--- config.mk ---
export PLATFORM = asap7
export DESIGN_NAME = ram_parity_arbiter
export DESIGN_NICKNAME = d
export VERILOG_FILES = /design/src/rtl/ram_parity_arbiter.sv
export SDC_FILE = /design/constraint.sdc
export NUM_CORES = 2
export LEC_CHECK = 0
export BUFFER_PORTS_ARGS = -buffer_cell BUFx4_ASAP7_75t_R
export CORE_MARGIN = 2
export CORE_UTILIZATION = 47
export CORNER = TC
export DETAILED_ROUTE_END_ITERATION = 8
export HOLD_SLACK_MARGIN = 10.0
export PLACE_DENSITY_LB_ADDON = 0.25
export SYNTH_ARGS = -nofsm -noshare
export SYNTH_HDL_FRONTEND = slang
export SYNTH_SLANG_ARGS = --single-unit
--- constraint.sdc ---
# times in ps, capacitances in fF
create_clock -name clk -period 460 [get_ports clk]
set_clock_uncertainty 5 [all_clocks]
set_input_delay 46 -clock clk [delete_from_list [all_inputs] [get_ports clk]]
set_output_delay 46 -clock clk [all_outputs]
set_load 1 [all_outputs]
--- src/rtl/ram_parity_arbiter.sv ---
// Round-robin arbiter and access sequencer for a single-port, parity-protected RAM
// shared by two requesters; logs the count and address of read parity mismatches.
module ram_parity_arbiter #(
  parameter int DATA_WIDTH = 8,
  parameter int ADDR_WIDTH = 8,
  parameter bit ODD_PARITY = 1'b0
) (
  input  logic                  clk,
  input  logic                  rst_n,
  input  logic                  a_req,
  input  logic                  a_we,
  input  logic [ADDR_WIDTH-1:0] a_addr,
  input  logic [DATA_WIDTH-1:0] a_wdata,
  output logic                  a_gnt,
  output logic                  a_rvalid,
  output logic [DATA_WIDTH-1:0] a_rdata,
  output logic                  a_perr,
  input  logic                  b_req,
  input  logic                  b_we,
  input  logic [ADDR_WIDTH-1:0] b_addr,
  input  logic [DATA_WIDTH-1:0] b_wdata,
  output logic                  b_gnt,
  output logic                  b_rvalid,
  output logic [DATA_WIDTH-1:0] b_rdata,
  output logic                  b_perr,
  input  logic                  err_inj,
  output logic [7:0]            err_cnt,
  output logic [ADDR_WIDTH-1:0] err_addr
);

  localparam int DEPTH = 1 << ADDR_WIDTH;

  typedef enum logic [1:0] {IDLE, ACCESS, RESP} state_t;

  state_t                  state_q, state_d;
  logic                    sel_b_q;
  logic                    we_q;
  logic [ADDR_WIDTH-1:0]   addr_q;
  logic [DATA_WIDTH-1:0]   wdata_q;
  logic                    ptr_b_q;
  logic                    start;
  logic                    sel_b_d;
  logic                    rd_perr;
  logic [DATA_WIDTH:0]     rd_word;
  logic [DATA_WIDTH:0]     mem [DEPTH];

  function automatic logic par(input logic [DATA_WIDTH-1:0] d);
    return ODD_PARITY ? ~^d : ^d;
  endfunction

  // B wins only when A is idle or the pointer favours B.
  assign start   = (state_q == IDLE) && (a_req || b_req);
  assign sel_b_d = b_req && (!a_req || ptr_b_q);
  assign rd_word = mem[addr_q];
  assign rd_perr = rd_word[DATA_WIDTH] != par(rd_word[DATA_WIDTH-1:0]);

  always_comb begin
    // NOTE: every always_comb output gets a default first so no path infers a latch.
    state_d = state_q;
    unique case (state_q)
      IDLE:    if (a_req || b_req) state_d = ACCESS;
      ACCESS:  state_d = we_q ? IDLE : RESP;
      RESP:    state_d = IDLE;
      default: state_d = IDLE;
    endcase
  end

  // NOTE: sequential state uses non-blocking assignments so all registers update together.
  always_ff @(posedge clk) begin
    if (!rst_n) state_q <= IDLE;
    else        state_q <= state_d;
  end

  always_ff @(posedge clk) begin
    if (!rst_n) begin
      sel_b_q  <= 1'b0;
      we_q     <= 1'b0;
      addr_q   <= '0;
      wdata_q  <= '0;
      ptr_b_q  <= 1'b0;
      a_gnt    <= 1'b0;
      b_gnt    <= 1'b0;
      a_rvalid <= 1'b0;
      b_rvalid <= 1'b0;
      a_perr   <= 1'b0;
      b_perr   <= 1'b0;
      a_rdata  <= '0;
      b_rdata  <= '0;
      err_cnt  <= '0;
      err_addr <= '0;
    end else begin
      a_gnt    <= 1'b0;
      b_gnt    <= 1'b0;
      a_rvalid <= 1'b0;
      b_rvalid <= 1'b0;
      a_perr   <= 1'b0;
      b_perr   <= 1'b0;
      if (start) begin
        sel_b_q <= sel_b_d;
        we_q    <= sel_b_d ? b_we    : a_we;
        addr_q  <= sel_b_d ? b_addr  : a_addr;
        wdata_q <= sel_b_d ? b_wdata : a_wdata;
        ptr_b_q <= !sel_b_d;
        a_gnt   <= !sel_b_d;
        b_gnt   <= sel_b_d;
      end
      if (state_q == ACCESS && !we_q) begin
        if (sel_b_q) begin
          b_rvalid <= 1'b1;
          b_rdata  <= rd_word[DATA_WIDTH-1:0];
          b_perr   <= rd_perr;
        end else begin
          a_rvalid <= 1'b1;
          a_rdata  <= rd_word[DATA_WIDTH-1:0];
          a_perr   <= rd_perr;
        end
      end
      // Error log commits on leaving RESP, so a reset there drops the update.
      if (state_q == RESP && (a_perr || b_perr)) begin
        if (err_cnt != 8'hFF) err_cnt <= err_cnt + 8'd1;
        err_addr <= addr_q;
      end
    end
  end

  // NOTE: the RAM array has no reset; contents survive rst_n, only the write is gated by it.
  always_ff @(posedge clk) begin
    if (rst_n && state_q == ACCESS && we_q)
      mem[addr_q] <= {par(wdata_q) ^ err_inj, wdata_q};
  end

endmodule

==> summary.md <==
| Metric | Value |
|---|---|
| Outcome | `finished with violations` |
| Violations in the final reports | `max-slew violations, negative setup slack` |
| CTS Sinks | `2,371` |
| Req. time, crit path | `567 ps` |
| Synthesis-to-finish area growth | `7.84%` |
| Leading cell types in the layout, fill and taps excluded | `DFFHQNx1_ASAP7_75t_R (2,357), AOI21x1_ASAP7_75t_R (1,845), NAND2x1_ASAP7_75t_R (1,282)` |
| Highest clock rate | `1750 MHz` |
| First-pass GRT wire length | `70,800 um` |
| Register area share after synthesis | `41.5%` |
| Max-cap violations | `0` |
| Number of CTS-inserted buffers | `136` |
| Number of global-route vias before repair | `105,000` |
| Hold Crit Class | `input port to flip-flop` |
| CTS Root Cell | `BUFx16f_ASAP7_75t_R` |
| Async set or reset register ratio after synthesis | `0%` |
| Top flip-flop cell by instance count after synthesis | `DFFHQNx1_ASAP7_75t_R` |
| Number of nets with antenna violations after detailed routing | `0` |
| Total of endpoints with negative setup slack in the final report | `48` |
| Count of different cell masters after synthesis | `43` |
| Count of inserted antenna diode cells | `0` |
| Mapped Nets | `12,700` |
| Boundary Pins | `77` |
| Maximum number of pins on one net before global-route repair | `88` |
| Vertical die dimension | `63.5 um` |
| Core utilization of the finished layout | `51.1%` |
| Core outline area | `3510 um2` |
| Clk slew on worst S/H paths | `17 ps` |
| Worst-case clock buffer depth | `4` |
| Fraction of post-synthesis cell area in the top cell type by area | `41.5%` |
| Final weighted congestion in routability-driven placement | `0.633` |
| Cell type with the largest total area after synthesis | `DFFHQNx1_ASAP7_75t_R` |
| Initial cell density of the core | `47.4%` |
| Via count | `123,000` |
| Total gr overflow | `0` |
| Classification of the worst setup path | `flip-flop to flip-flop` |
| Number of fillers in the final layout | `16,700` |
| Number of register bits inferred by synthesis | `2,371` |
| Worst voltage drop across the vdd grid | `6470 uV` |
| Standard-cell row count | `219` |
| CTS tree | `built` |
| Final Hold Fails | `0` |
| Mean instance size in the synthesized netlist | `0.131 um2` |
| Count of buffers from port buffering | `76` |
| Die Outline Area | `4030 um2` |
| Ranking of synthesized cells by area | `DFFHQNx1_ASAP7_75t_R (42%), AOI21x1_ASAP7_75t_R (13%), NAND2x1_ASAP7_75t_R (6.8%), AND3x1_ASAP7_75t_R (6.5%), AND2x2_ASAP7_75t_R (6.3%)` |
| Relative slew slack | `-18.8%` |
| Synthesized instance count | `12,700` |
| Global-route total usage across every layer | `14.4%` |
| Crit end category | `flip-flop` |
| DRC violation count after routing | `0` |
| Setup WS post-layout | `-112 ps` |
| Share of layout cells above drive strength 1 | `33.3%` |
| Final Max Tran Viols | `33` |
| Number of iterations in the first detailed-routing pass | `6` |
| Measured slew at the worst slew-check pin | `380 ps` |
| Cell depth of the worst flop-to-flop path | `15` |
| Number of stages on the worst hold path | `5` |
| CP Max Fanout | `29` |
| FF/Latch Area | `692 um2` |
| Number of levels the H-tree was split into | `4` |
| Pwr Total | `14.4 mW` |
| Final worst path period need | `572 ps` |
| Warning count from the yosys run | `1` |
| Routed wire per std cell | `3.74 um` |
| First-iteration detailed-routing DRC count | `3,210` |
| Power Density | `8020 nW/um2` |
| Most frequent standard cell in the layout excluding fill and tap cells | `DFFHQNx1_ASAP7_75t_R` |
| Unrepaired setup endpoints after global routing | `true` |
| Element type at the critical path start | `flip-flop` |
| Netlist area before placement | `1660 um2` |
| Wire length after detailed routing | `50,500 um` |
| Arrival @ worst endpoint | `680 ps` |
| Number of nets in the finished design | `12,800` |
| Leakage power of the design | `1990 nW` |
| Horizontal die dimension | `63.5 um` |
| Final period utilization | `124%` |
| Skew-Pair Late Insertion Delay | `128 ps` |
| Placed wire-length estimate after detailed placement | `34,700 um` |
| Multi-input combinational cell area | `852 um2` |
| Placement Setup Slack | `-113 ps` |
| Via density per instance | `9.13` |
-- synth_stat cells, drive strengths merged (54+ instances only) --
cell and count:
NOR2 117, OA211 759, OA21 410, DFFHQN 2371, AOI21 1845, BUF 1257, AO21 584, OR3 85
INV 630, NAND2 1292, OR4 128, AND3 1229, OR2 333, OAI21 55, AND2 1202, AOI211 131
AO33 54
-- cell type report --
cell class	instances	share of cell area (%)
tap	659	1.07
sequential	2371	38.5
timing repair buffer	1163	7.27
timing repair inverter	2	0.0171
clock buffer	219	3.96
multi-input combinational	8441	47.5
clock inverter	20	0.107
inverter	630	1.57
-- report_power, final --
group          total, mW  internal (mW)  switching [mW]
Clock               5.69           3.43            2.26
Sequential          6.27           6.20          0.0639
Combinational       2.44          0.945            1.49
-- routing by layer --
layer | GRT usage (%) | wire length, um | up-vias
M1 | - | - | 43400
M2 | 33.2 | 17600 | 69600
M3 | 29.1 | 24200 | 9552
M4 | 4.89 | 7200 | 769
M5 | 2.63 | 1430 | 41
M6 | 0.210 | 102 | 0
M7 | 0 | 0 | -
-- final timing paths --
| kind | start | endpoint | slack [ps] |
|---|---|---|---|
| min reg2reg | mem[6][5]$_DFFE_PP_ | mem[6][5]$_DFFE_PP_ | 47 |
| min | rst_n | err_cnt[3]$_SDFFE_PN0P_ | 34 |
| max reg2reg | flip-flop | b_perr$_SDFF_PN0_ | -112 |
| max | flip-flop | b_perr$_SDFF_PN0_ | -112 |
-- worst max-delay path, cell delays in order (launching register included) --
cell and delay, ps:
DFFHQNx3_ASAP7_75t_R 76, BUFx12f_ASAP7_75t_R 28, BUFx12f_ASAP7_75t_R 28, BUFx10_ASAP7_75t_R 25, AND2x4_ASAP7_75t_R 29, AO21x1_ASAP7_75t_R 20
AOI211x1_ASAP7_75t_R 22, OR4x1_ASAP7_75t_R 47, OA211x2_ASAP7_75t_R 46, AOI21x1_ASAP7_75t_R 26, AO221x1_ASAP7_75t_R 34, AO22x2_ASAP7_75t_R 26
XNOR2x2_ASAP7_75t_R 36, XNOR2x2_ASAP7_75t_R 30, XNOR2x1_ASAP7_75t_R 26, AND2x4_ASAP7_75t_R 21
-- per-stage QoR --
step / setup TNS (ps) / instances / hold WS (ps) / cell area [um2]
floorplan: -33.9 / 12700 / 45.4 / 1670
global placement: -1084 / 13100 / 46.5 / 1700
detailed placement: -1038 / 13100 / 47.1 / 1700
CTS: -1005 / 13500 / 11.7 / 1790
global route: -1494 / 13500 / 23.1 / 1790
finish: -1626 / 13500 / 34.0 / 1790
-- flip-flops by register name, indices dropped and copies added, names as in the netlist, named ones only --
name,count
sel_b_q,1
a_rvalid,1
state_q,2
a_gnt,1
addr_q,8
b_perr,1
b_rvalid,1
b_rdata,8
wdata_q,8
mem,2304
a_perr,1
we_q,1
b_gnt,1
a_rdata,8
err_cnt,8
err_addr,8
ptr_b_q,1
-- cell families (layout without fill, tap and decap cells) --
family	after synthesis	in the layout	share of synthesized area (%)
AOI/OAI and AO/OA	4010	4010	27.6
buffers and inverters	1887	2034	7.36
DFF	2371	2371	41.5
xor gates and xnor gates	18	18	0.177
and+or+nand+nor	4413	4413	23.4
-- timing repair --
action,in CTS,in global routing
pin swaps,22,7
hold buffers,131,0
cloned,10,2
setup endpoints to repair,19,87
hold endpoints to repair,65,0
setup buffers,33,4
resized for setup,93,36
(Power assumes the default switching activity.)
